## src/rtl/l3_arbiter_if.sv

```systemverilog
// Core-side and RAM-side signal bundle for the shared L3 arbiter.
// The arbiter connects through the slave modport; the cores plus the RAM
// model sit on the master side.
interface l3_arbiter_if #(
  parameter int NCORE = 4,
  parameter int DW    = 8,
  parameter int AW    = 8
);
  // core request side (core i in element [i])
  logic [NCORE-1:0]          req;
  logic [NCORE-1:0]          we;
  logic [NCORE-1:0][AW-1:0]  addr;
  logic [NCORE-1:0][DW-1:0]  wdata;
  logic [NCORE-1:0]          ack;
  logic [NCORE-1:0]          gnt;
  logic [DW-1:0]             rdata;
  logic                      busy;
  // RAM side
  logic                      mem_en;
  logic                      mem_we;
  logic [AW-1:0]             mem_addr;
  logic [DW-1:0]             mem_wdata;
  logic [DW-1:0]             mem_rdata;

  modport slave (
    input  req, we, addr, wdata, mem_rdata,
    output ack, gnt, rdata, busy, mem_en, mem_we, mem_addr, mem_wdata
  );

  modport master (
    output req, we, addr, wdata, mem_rdata,
    input  ack, gnt, rdata, busy, mem_en, mem_we, mem_addr, mem_wdata
  );
endinterface

```

## src/rtl/l3_arbiter.sv

```systemverilog
// Round-robin arbiter/sequencer for the single-port shared L3 RAM.
// One transaction at a time: IDLE picks a core, ISSUE strobes the RAM,
// WAIT counts out the RAM latency, DONE pulses ack to the owner.
// Every output comes straight from a flop.
module l3_arbiter #(
  parameter int NCORE   = 4,
  parameter int DW      = 8,
  parameter int AW      = 8,
  parameter int MEM_LAT = 2
) (
  input  logic         CLK,
  input  logic         RESET,
  l3_arbiter_if.slave  io_bus
);

  localparam int PW = $clog2(NCORE);
  localparam int CW = (MEM_LAT > 1) ? $clog2(MEM_LAT) : 1;

  typedef enum logic [1:0] {S_IDLE, S_ISSUE, S_WAIT, S_DONE} state_t;

  state_t                r_state, w_state_nxt;
  logic [PW-1:0]         r_ptr, w_ptr_nxt;
  logic [PW-1:0]         r_owner, w_owner_nxt;
  logic [CW-1:0]         r_cnt, w_cnt_nxt;
  logic [NCORE-1:0]      r_ack, w_ack_nxt;
  logic [NCORE-1:0]      r_gnt, w_gnt_nxt;
  logic [DW-1:0]         r_rdata, w_rdata_nxt;
  logic                  r_busy, w_busy_nxt;
  logic                  r_mem_en, w_mem_en_nxt;
  logic                  r_mem_we, w_mem_we_nxt;
  logic [AW-1:0]         r_mem_addr, w_mem_addr_nxt;
  logic [DW-1:0]         r_mem_wdata, w_mem_wdata_nxt;

  logic                  w_found;
  logic [PW-1:0]         w_win;

  // Rotating-priority search: first set req bit starting at ptr, wrapping.
  always_comb begin
    w_found = 1'b0;
    w_win   = '0;
    for (int i = 0; i < NCORE; i++) begin
      int idx;
      idx = int'(r_ptr) + i;
      if (idx >= NCORE) idx = idx - NCORE;
      if (!w_found && io_bus.req[idx]) begin
        w_found = 1'b1;
        w_win   = PW'(idx);
      end
    end
  end

  // State register.
  always_ff @(posedge CLK or negedge RESET) begin
    if (!RESET) r_state <= S_IDLE;
    else        r_state <= w_state_nxt;
  end

  // Next state plus next values of every registered output.
  always_comb begin
    w_state_nxt     = r_state;
    w_ptr_nxt       = r_ptr;
    w_owner_nxt     = r_owner;
    w_cnt_nxt       = r_cnt;
    w_ack_nxt       = '0;
    w_gnt_nxt       = r_gnt;
    w_rdata_nxt     = r_rdata;
    w_mem_en_nxt    = 1'b0;
    w_mem_we_nxt    = r_mem_we;
    w_mem_addr_nxt  = r_mem_addr;
    w_mem_wdata_nxt = r_mem_wdata;
    case (r_state)
      S_IDLE: begin
        if (w_found) begin
          // capture the winner's command; mem_en is raised now so it is
          // visible from its flop during the ISSUE cycle
          w_owner_nxt     = w_win;
          w_mem_we_nxt    = io_bus.we[w_win];
          w_mem_addr_nxt  = io_bus.addr[w_win];
          w_mem_wdata_nxt = io_bus.wdata[w_win];
          w_gnt_nxt       = NCORE'(1) << w_win;
          w_mem_en_nxt    = 1'b1;
          w_state_nxt     = S_ISSUE;
        end
      end
      S_ISSUE: begin
        w_cnt_nxt   = CW'(MEM_LAT - 1);
        w_state_nxt = S_WAIT;
      end
      S_WAIT: begin
        if (r_cnt == '0) begin
          // RAM data is valid this cycle; writes keep the old rdata
          if (!r_mem_we) w_rdata_nxt = io_bus.mem_rdata;
          w_ack_nxt   = NCORE'(1) << r_owner;
          w_state_nxt = S_DONE;
        end else begin
          w_cnt_nxt = r_cnt - 1'b1;
        end
      end
      S_DONE: begin
        w_ptr_nxt   = (r_owner == PW'(NCORE - 1)) ? '0 : r_owner + 1'b1;
        w_gnt_nxt   = '0;
        w_state_nxt = S_IDLE;
      end
      default: w_state_nxt = S_IDLE;
    endcase
    w_busy_nxt = (w_state_nxt != S_IDLE);
  end

  // Datapath and output registers; async reset aborts any transaction.
  always_ff @(posedge CLK or negedge RESET) begin
    if (!RESET) begin
      r_ptr       <= '0;
      r_owner     <= '0;
      r_cnt       <= '0;
      r_ack       <= '0;
      r_gnt       <= '0;
      r_rdata     <= '0;
      r_busy      <= 1'b0;
      r_mem_en    <= 1'b0;
      r_mem_we    <= 1'b0;
      r_mem_addr  <= '0;
      r_mem_wdata <= '0;
    end else begin
      r_ptr       <= w_ptr_nxt;
      r_owner     <= w_owner_nxt;
      r_cnt       <= w_cnt_nxt;
      r_ack       <= w_ack_nxt;
      r_gnt       <= w_gnt_nxt;
      r_rdata     <= w_rdata_nxt;
      r_busy      <= w_busy_nxt;
      r_mem_en    <= w_mem_en_nxt;
      r_mem_we    <= w_mem_we_nxt;
      r_mem_addr  <= w_mem_addr_nxt;
      r_mem_wdata <= w_mem_wdata_nxt;
    end
  end

  assign io_bus.ack       = r_ack;
  assign io_bus.gnt       = r_gnt;
  assign io_bus.rdata     = r_rdata;
  assign io_bus.busy      = r_busy;
  assign io_bus.mem_en    = r_mem_en;
  assign io_bus.mem_we    = r_mem_we;
  assign io_bus.mem_addr  = r_mem_addr;
  assign io_bus.mem_wdata = r_mem_wdata;

endmodule

```

## src/flat_wrapper.sv

```systemverilog
// flat-port wrapper written by rule: the top's interface ports become plain ports
module l3_arbiter_flat 
#(
  parameter int NCORE   = 4,
  parameter int DW      = 8,
  parameter int AW      = 8,
  parameter int MEM_LAT = 2
)
  (CLK, RESET, io_bus_req, io_bus_we, io_bus_addr, io_bus_wdata, io_bus_mem_rdata, io_bus_ack, io_bus_gnt, io_bus_rdata, io_bus_busy, io_bus_mem_en, io_bus_mem_we, io_bus_mem_addr, io_bus_mem_wdata);
  l3_arbiter_if #(.NCORE(NCORE), .DW(DW), .AW(AW)) io_bus_i ();
  input  logic CLK;
  input  logic RESET;
  input wire logic [$bits(io_bus_i.req)-1:0] io_bus_req;
  input wire logic [$bits(io_bus_i.we)-1:0] io_bus_we;
  input wire logic [$bits(io_bus_i.addr)-1:0] io_bus_addr;
  input wire logic [$bits(io_bus_i.wdata)-1:0] io_bus_wdata;
  input wire logic [$bits(io_bus_i.mem_rdata)-1:0] io_bus_mem_rdata;
  output wire logic [$bits(io_bus_i.ack)-1:0] io_bus_ack;
  output wire logic [$bits(io_bus_i.gnt)-1:0] io_bus_gnt;
  output wire logic [$bits(io_bus_i.rdata)-1:0] io_bus_rdata;
  output wire logic [$bits(io_bus_i.busy)-1:0] io_bus_busy;
  output wire logic [$bits(io_bus_i.mem_en)-1:0] io_bus_mem_en;
  output wire logic [$bits(io_bus_i.mem_we)-1:0] io_bus_mem_we;
  output wire logic [$bits(io_bus_i.mem_addr)-1:0] io_bus_mem_addr;
  output wire logic [$bits(io_bus_i.mem_wdata)-1:0] io_bus_mem_wdata;
  assign io_bus_i.req = io_bus_req;
  assign io_bus_i.we = io_bus_we;
  assign io_bus_i.addr = io_bus_addr;
  assign io_bus_i.wdata = io_bus_wdata;
  assign io_bus_i.mem_rdata = io_bus_mem_rdata;
  assign io_bus_ack = io_bus_i.ack;
  assign io_bus_gnt = io_bus_i.gnt;
  assign io_bus_rdata = io_bus_i.rdata;
  assign io_bus_busy = io_bus_i.busy;
  assign io_bus_mem_en = io_bus_i.mem_en;
  assign io_bus_mem_we = io_bus_i.mem_we;
  assign io_bus_mem_addr = io_bus_i.mem_addr;
  assign io_bus_mem_wdata = io_bus_i.mem_wdata;
  l3_arbiter #(.NCORE(NCORE), .DW(DW), .AW(AW), .MEM_LAT(MEM_LAT)) u_core (.CLK(CLK), .RESET(RESET), .io_bus(io_bus_i));
endmodule
```

## config.mk

```make
export PLATFORM = ihp-sg13g2
export DESIGN_NAME = l3_arbiter_flat
export DESIGN_NICKNAME = d
export VERILOG_FILES = /design/src/rtl/l3_arbiter_if.sv /design/src/rtl/l3_arbiter.sv /design/src/flat_wrapper.sv
export SDC_FILE = /design/constraint.sdc
export NUM_CORES = 1
export LEC_CHECK = 0
export ABC_CLOCK_PERIOD_IN_PS = 2700
export BUFFER_PORTS_ARGS = -buffer_cell sg13g2_buf_2
export CORE_MARGIN = 22
export CORE_UTILIZATION = 55
export DETAILED_ROUTE_END_ITERATION = 8
export GPL_TIMING_DRIVEN = 0
export HOLD_SLACK_MARGIN = 0.05
export PLACE_DENSITY = 0.87
export SLEW_MARGIN = 20
export SYNTH_ARGS = -nofsm -noshare
export SYNTH_HDL_FRONTEND = slang
export SYNTH_SLANG_ARGS = --single-unit
```

## constraint.sdc

```tcl
create_clock -name CLK -period 2.7 [get_ports CLK]
set_clock_uncertainty 0.1 [all_clocks]
set_input_delay 0.27 -clock CLK [delete_from_list [all_inputs] [get_ports CLK]]
set_output_delay 0.27 -clock CLK [all_outputs]
set_load 0.01 [all_outputs]
```

* After elaboration in Yosys (flattened, before gate mapping)
Cells that the tools add are included.
W data, S select, Z words.
** Cells by class
- Reduce and logical (&&, ||, !) cells :: 13
- Bitwise gates (word level) :: 2
- $add $sub $neg :: 9
- Shift operators :: 2
- Magnitude comparators :: 9
- Muxes and demuxes :: 42
- Equality and inequality tests :: 5
** Operators with widths (count)
- $lt A32 B4 Y1 const B :: 4
- $mux W32 :: 4
- $ge A32 B4 Y1 const B :: 3
- $sub A32 B4 Y32 const B :: 3
- $bmux W8 S2 :: 2
- $mux W1 :: 16
- $mux W8 :: 2
- $mux W2 :: 7
- $mux W4 :: 3
- $bmux W1 S2 :: 5
- $pmux W2 S4 :: 1
- $pmux W4 S2 :: 1
- $shl A1 B2 Y4 const A :: 2
- $add A2 B2 Y3 const B :: 2
- $eq A2 B2 Y1 const B :: 3
- $reduce_bool A2 Y1 :: 3
- $reduce_and A2 Y1 :: 2
- $sub A2 B3 Y4 const B :: 1
- $add A2 B1 Y3 const B :: 1
- $ge A2 B3 Y1 const B :: 1
- $logic_and A1 B1 Y1 :: 3
- $logic_not A1 Y1 :: 3
- $lt A2 B3 Y1 const B :: 1
- $reduce_and A3 Y1 :: 1
- other kinds (7) :: 8
** Word-level totals
- Output and inout port bits :: 35
- Logic and storage cells :: 94
- Flip-flop bits (word level) :: 42
- Input port bits :: 82

* Longest topological paths before layout
Gate-level depths: netlist (run 1).
- Word-level depth :: 18
- Mapped depth :: 8
- Depth with buffers taken out :: 6

* Worst setup path after synthesis (run 1)
Ideal clock, no wire load.
- Path type :: reg-to-reg
- From :: reg u_core.r_ptr[1]
- To :: reg u_core.r_mem_addr[2], in the netlist u_core.io_bus.mem_addr[2]
- Cell stages (with the launch flop) :: 8
- Data arrival time :: 959 ps
- Path buffers :: 2
- Slack :: 1514 ps
- Clock period less this slack :: 1186 ps
- Required time :: 2473 ps
- Library setup time :: 127 ps
- Cell sequence :: dfrbpq_1 > buf_16 > xnor2_1 > a221oi_1 > buf_4 > a221oi_1 > or2_1 > o21ai_1
** On the way
- Word-level cells in the longest chain between the ends :: 17
- Elaborated cells on any way between the ends :: 44
- Those cells by class :: 7 x add/sub; 4 x order compare; 26 x mux; 7 x reduce/logical
** RTL lines
- from (decl) :: line l3_arbiter.sv:22 : logic [PW-1:0] r_ptr, w_ptr_nxt;
- from (signal assigned) :: line l3_arbiter.sv:124 : r_ptr <= w_ptr_nxt;
- branches (longest 17 deep; another with $sub A32 B4 Y32)
- to (signal assigned) :: line l3_arbiter.sv:133 : r_mem_addr <= w_mem_addr_nxt;
- to (decl) :: line l3_arbiter.sv:31 : logic [AW-1:0] r_mem_addr, w_mem_addr_nxt;
Parallel ways; which one is timed is not known. The select of a mux whose other input is x is not followed.
A chain may end at the register's enable or synchronous reset.

* Worst setup path after layout (run 1)
- From :: reg u_core.r_ptr[1]
- To :: reg u_core.r_mem_wdata[4], in the netlist u_core.io_bus.mem_wdata[4]
** On the way
- Word-level cells in the longest chain between the ends :: 17
- Elaborated cells on any way between the ends :: 44
- Those cells by class :: 7 x add/sub; 4 x order compare; 26 x mux; 7 x reduce/logical
** RTL lines
- branches (longest 17 deep; another with $sub A32 B4 Y32)
- to (signal assigned) :: line l3_arbiter.sv:134 : r_mem_wdata <= w_mem_wdata_nxt;
- to (decl) :: line l3_arbiter.sv:32 : logic [DW-1:0] r_mem_wdata, w_mem_wdata_nxt;
Parallel ways; which one is timed is not known. The select of a mux whose other input is x is not followed.

==> results.py, run 1 <==
metrics = {
    "run_status": {
        "status": "completed",
    },
    "power": {
        "ir_drop_v": 0.00657,
        "powerDensity_nw_per_um2": 473,
        "p_leak_nw": 181,
    },
    "floorplanning": {
        "fp-row-count": 24,
        "initial_core_util": 0.568,
        "die-area_um2": 18900,
        "taps": 0,
        "core_area_um2": 8450,
        "pin_count": 117,
        "dieWidth_um": 137,
        "die_h_um": 137,
    },
    "global_route": {
        "grt_pass1_vias": 2845,
        "grt_first_pass_wirelength_um": 20100,
        "overflow": 0,
        "grt_max_degree": 9,
        "antenna_found_initial": 0,
        "grt_usage": 0.0969,
    },
    "worst_setup_path": {
        "crit_type": "reg -> reg",
        "crit_fanout": 8,
        "worst-r2r-setup-slack_ns": 0.77,
        "crit-reg2reg-capture": "u_core.io_bus.mem_wdata[4]$_DFFE_PN0P_",
        "worstRegToRegCells": 11,
        "worstPathArrival_ns": 1.93,
        "r2r-start": "u_core.r_ptr[1]$_DFFE_PN0P_",
        "critPathLaunchType": "register",
        "startpoint": "u_core.r_ptr[1]$_DFFE_PN0P_",
        "crit_path_end_kind": "register",
        "cp.required_ns": 2.70,
    },
    "synth": {
        "ys_ff_latch": 42,
        "synthesis.area_um2": 4800,
        "ys_types": 30,
        "syn_nets": 394,
        "yosys_warnings": 1,
        "synthTopCellsByArea": "dfrbpq_1 43%, a21oi_1 6.0%, o21ai_1 4.2%",
        "avgSynthCellArea_um2": 15.4,
        "postSynthCellCount": 312,
        "ys_seq_area_frac": 0.429,
        "synth_top_area_cell": "dfrbpq_1",
        "synth_top_area_frac": 0.429,
    },
    "clocking": {
        "cts_buffer_depth": 2,
        "path_clk_slew_ns": 0.05,
        "cts_hold_buf": 0,
        "htree_levels": 3,
        "root_buffer": "buf_4",
        "cts.sink_count": 42,
        "cts_resized": 0,
        "clock_latency_ns": 0.23,
        "cts_buffers": 9,
        "post-cts-setup-buffers": 0,
        "cts_tree": "done",
    },
    "sta": {
        "fmax_mhz": 518,
        "period_share": 0.715,
        "slew_headroom": 0.775,
        "holdWs_ns": 0.127,
        "setup-tns-final_ns": 0,
        "tightest_slew_ns": 0.564,
        "rsz0062_at_grt": "false",
        "setup_viol": 0,
        "hold_viol": 0,
        "drv_fanout": 0,
        "maxSlewViolCount": 0,
        "min_period_ns": 1.93,
    },
    "finish": {
        "regArea_um2": 2060,
        "nFillCells": 400,
        "drive_gt1_frac": 0.314,
        "area_growth_pct": 29.7,
        "multi_input_area_um2": 2370,
        "diodes": 0,
        "nets": 550,
    },
    "placement": {
        "io_buffer_count": 116,
        "routabilityCongestion": 0.562,
        "dpl.hpwl_um": 11200,
    },
    "route": {
        "drcViolationCount": 0,
        "drtIter0Drc": 230,
        "wl_um": 13500,
        "vias": 2864,
        "vias_per_cell": 6.07,
        "ant_nets": 0,
        "metal4_length_um": 857,
        "first_pass_iters": 4,
        "wl_per_cell_um": 28.5,
        "route.metal3.wl_um": 5430,
        "drt-metal2-wl_um": 7180,
    },
    "min_path": {
        "min-delay-start": "io_bus_mem_rdata[5]",
        "holdPathEnd": "u_core.io_bus.rdata[5]$_DFFE_PN0P_",
        "hold_path_depth": 2,
        "hp-class": "in -> reg",
    },
    "run": {
        "cap_violations": 0,
    },
}
-- final cells by class --
class | count | area share
Clock buffer | 9 | 0.0210
Clock inverter | 6 | 0.00524
Multi-Input combinational cell | 237 | 0.381
Buffer | 25 | 0.0530
Inverter | 8 | 0.00699
Timing Repair Buffer | 145 | 0.203
Sequential cell | 42 | 0.330
-- flip-flops by register name, summed over array words and instances, names as in the netlist --
register,flops
u_core.r_ptr,2
u_core.io_bus.mem_wdata,8
u_core.io_bus.busy,1
u_core.io_bus.rdata,8
u_core.io_bus.gnt,4
u_core.r_cnt,1
u_core.r_state,2
u_core.io_bus.ack,4
u_core.io_bus.mem_we,1
u_core.r_owner,2
u_core.io_bus.mem_addr,8
u_core.io_bus.mem_en,1
-- report_power, final --
part           internal [W]  switching, W
Sequential          0.00122     0.0000996
Combinational      0.000648      0.000692
Clock              0.000129      0.000150
-- cells in the final DEF, fill, tap and decap left out, types with 10 or more instances in the layout --
cell / netlist / final
mux2_1: 10 / 10
dfrbpq_1: 42 / 42
or2_1: 22 / 22
nor2_1: 22 / 22
buf_4: 4 / 13
a21o_1: 13 / 13
buf_1: 7 / 36
nand2_1: 25 / 25
o21ai_1: 22 / 22
a21oi_1: 32 / 32
buf_2: 9 / 125
inv_1: 8 / 14
a22oi_1: 17 / 17
a221oi_1: 13 / 13
nand2b_1: 18 / 18
and2_1: 18 / 18
-- synthesized netlist by cell type, drive strengths merged --
cell type / count
dfrbpq: 42
a21oi: 32
buf: 25
nand2: 25
nor2: 22
o21ai: 22
or2: 22
nand2b: 20
and2: 18
a22oi: 17
a21o: 13
a221oi: 13
mux2: 10
inv: 8
nor2b: 6
nor4: 5
nand3: 4
nor3: 3
xor2: 2
nand3b: 1
or3: 1
xnor2: 1
-- per-layer routing --
layer,up-vias,share of wire,track usage
Metal5,-,0,0
Metal4,0,0.064,0
Metal3,113,0.40,0.137
Metal2,1304,0.53,0.267
Metal1,1447,-,-
-- through the flow --
step / power [W] / util / setup slack, ns / instances / instance area [µm²]
floorplan: 0.00217 / - / 1.51 / 312 / 4800
global placement: 0.00254 / 0.693 / 1.15 / 428 / 5850
detailed placement: 0.00266 / 0.718 / 0.758 / 457 / 6060
CTS: 0.00294 / 0.737 / 0.776 / 472 / 6230
global route: 0.00311 / 0.737 / 0.621 / 472 / 6230
finish: 0.00294 / 0.737 / 0.770 / 472 / 6230
-- worst max path at each step --
| stage | end | cells after the start |
|---|---|---|
| 2_1_floorplan | u_core.io_bus.mem_addr[2]$_DFFE_PN0P_ | 7 |
| 5_1_grt | u_core.io_bus.mem_wdata[3]$_DFFE_PN0P_ | 11 |
| 4_1_cts | u_core.io_bus.mem_wdata[4]$_DFFE_PN0P_ | 11 |
| 3_5_place_dp | u_core.io_bus.mem_wdata[3]$_DFFE_PN0P_ | 11 |
| 3_3_place_gp | u_core.io_bus.mem_wdata[7]$_DFFE_PN0P_ | 7 |
| 6_report | u_core.io_bus.mem_wdata[4]$_DFFE_PN0P_ | 11 |
-- worst max-delay path: stages (launching register included) --
cell and delay (ns):
dfrbpq_1 0.23, buf_16 0.10, buf_1 0.13, nand2b_1 0.12
a21oi_1 0.11, nand3b_1 0.10, buf_4 0.10, buf_1 0.21
buf_8 0.14, buf_1 0.20, a22oi_1 0.13, o21ai_1 0.12
-- kinds of logic after synthesis --
kind of cell | count (synthesis) | share of synthesized area
and+or+nand+nor | 127 | 0.232
AOI/OAI and AO/OA | 97 | 0.214
buffers and inverters | 33 | 0.0779
muxes | 10 | 0.0378
DFF | 42 | 0.429
xor gates and xnor gates | 3 | 0.00907
(Power assumes the default switching activity.)
==> run 2: changes to the inputs <==
- ABC_CLOCK_PERIOD_IN_PS: 2700 -> 1800
- CORE_UTILIZATION: 55 -> 51
- PLACE_DENSITY: 0.87 -> 0.82
- clock period: 2.7 -> 1.8 ns (I/O delays scaled with it)
==> results.py, run 2 (synthesis results as in run 1) <==
metrics = {
    "route": {
        "drt-metal2-wl_um": 7120,
        "wl_per_cell_um": 27.8,
        "vias_per_cell": 5.93,
        "drcViolationCount": 0,
        "vias": 2852,
        "metal4_length_um": 765,
        "first_pass_iters": 4,
        "drtIter0Drc": 198,
        "ant_nets": 0,
        "routed.top_layer": "Metal4",
        "route.metal3.wl_um": 5490,
        "wl_um": 13400,
    },
    "global_route": {
        "antenna_found_initial": 0,
        "grt_first_pass_wirelength_um": 19800,
        "overflow": 0,
        "grt_max_degree": 9,
        "grt_pass1_vias": 2841,
        "grt_usage": 0.0921,
    },
    "min_path": {
        "hp-class": "in -> reg",
    },
    "sta": {
        "fmax_mhz": 583,
        "period_share": 0.953,
        "rsz0062_at_grt": "false",
        "finalWorstSetupSlack_ns": 0.0845,
        "tightest_slew_ns": 0.652,
        "drv_fanout": 0,
        "slew_headroom": 0.740,
        "min_period_ns": 1.72,
        "maxSlewViolCount": 0,
        "hold_viol": 0,
        "setup_viol": 0,
    },
    "floorplanning": {
        "taps": 0,
        "core_area_um2": 9120,
        "initial_core_util": 0.527,
        "dieWidth_um": 141,
        "die_h_um": 141,
        "fp-row-count": 25,
        "die-area_um2": 19900,
        "pin_count": 117,
    },
    "power": {
        "powerDensity_nw_per_um2": 695,
        "p_clk_frac": 0.094,
        "ir_drop_v": 0.0114,
        "p_leak_nw": 215,
        "power.share.switching": 0.318,
        "seqPwrFrac": 0.446,
        "internal_power_w": 0.00303,
        "combPwrFrac": 0.460,
        "p_sw_w": 0.00141,
    },
    "clocking": {
        "cts_tree": "done",
        "post-cts-setup-buffers": 0,
        "cts.sink_count": 42,
        "cts_buffer_depth": 2,
        "cts_buffers": 9,
        "clock_latency_ns": 0.23,
        "root_buffer": "buf_4",
        "path_clk_slew_ns": 0.05,
        "htree_levels": 3,
    },
    "finish": {
        "area_growth_pct": 33.0,
        "nets": 559,
        "final_cell_mix": "127 x buf_2, 42 x dfrbpq_1, 33 x buf_1",
        "layout_commonest_cell": "buf_2",
        "diodes": 0,
        "drive_gt1_frac": 0.316,
        "final_cells": 481,
        "fin_util": 0.700,
    },
    "run_status": {
        "status": "completed",
    },
    "placement": {
        "io_buffer_count": 116,
        "dpl.hpwl_um": 10800,
        "dp_slack_ns": -0.100,
        "routabilityCongestion": 0.563,
        "dpl.cell_count": 458,
    },
    "run": {
        "cap_violations": 0,
    },
    "worst_setup_path": {
        "critPathLaunchType": "register",
        "crit_top_cell": "buf_1",
        "cp.required_ns": 1.80,
        "cp_slowest_cell": "nor2b_2",
        "crit_path_max_incr_delay_ns": 0.21,
        "cp_num_buf_inv": 4,
        "crit_type": "reg -> reg",
        "crit_fanout": 8,
        "path_delay_family": "buffers and inverters",
        "cp_cell_sequence": "buf_8 > buf_1 > nand2b_2 > nand3_1 > nor2b_2 > buf_2 > buf_1 > a22oi_1 > o21ai_1",
        "worst-r2r-setup-slack_ns": 0.08,
        "crit_path_end_kind": "register",
        "worstPathArrival_ns": 1.71,
    },
}
==> run 2: cell type report <==
class                           count  area [µm²]
Fill cell                         450        2730
Multi-Input combinational cell    237        2370
Sequential cell                    42        2060
Timing Repair Buffer              154        1420
Buffer                             25         330
Clock buffer                        9         131
Inverter                            8        43.5
Clock inverter                      6        32.7
==> run 2: power groups by stage <==
stage	Sequential, W	Clock, W	Combinational [W]
6_report	0.00198	0.000419	0.00204
3_3_place_gp	0.00198	0	0.00185
5_1_grt	0.00200	0.000462	0.00223
2_1_floorplan	0.00204	0	0.00121
3_5_place_dp	0.00199	0	0.00200
4_1_cts	0.00197	0.000430	0.00202
==> run 2: layer usage <==
| metal | vias up | GRT usage |
|---|---|---|
| Metal1 | 1458 | - |
| Metal2 | 1290 | 0.248 |
| Metal3 | 104 | 0.135 |
| Metal4 | 0 | 0 |
| Metal5 | - | 0 |
==> run 2: worst register-to-register path: stages (launching register included) <==
cell      delay (ns)
dfrbpq_1        0.20
buf_8           0.08
buf_1           0.15
nand2b_2        0.18
nand3_1         0.10
nor2b_2         0.21
buf_2           0.15
buf_1           0.19
a22oi_1         0.10
o21ai_1         0.12
==> run 2: through the flow <==
step                      area (µm²)  hold slack (ns)  TNS [ns]  power, W
after floorplan                 4800            0.177         0   0.00325
after global placement          5850            0.188         0   0.00383
after detailed placement        6070            0.189    -0.609   0.00399
after CTS                       6350           0.0522         0   0.00443
after global routing            6380           0.0591         0   0.00470
final                           6380           0.0758         0   0.00443
==> run 2: path summary, 6_finish.rpt <==
path | startpoint | end | depth (start not counted)
worst max-delay path | u_core.r_ptr[0]$_DFFE_PN0P_ | u_core.io_bus.mem_wdata[4]$_DFFE_PN0P_ | 9
worst min-delay path | io_bus_addr[4] | u_core.io_bus.mem_addr[4]$_DFFE_PN0P_ | 3
worst max register to register | u_core.r_ptr[0]$_DFFE_PN0P_ | u_core.io_bus.mem_wdata[4]$_DFFE_PN0P_ | 9
worst min register to register | u_core.io_bus.gnt[2]$_DFFE_PN0P_ | u_core.io_bus.gnt[2]$_DFFE_PN0P_ | 2
max in group asynchronous | RESET | u_core.io_bus.rdata[4]$_DFFE_PN0P_ | 4
min in group asynchronous | RESET | u_core.r_state[0]$_DFF_PN0_ | 3
==> run 2: timing repair <==
item | CTS | global route
hold endpoints to repair | 7 | 1
resized for setup | 2 | 4
hold buffers | 7 | 1
setup endpoints to repair | 7 | 12
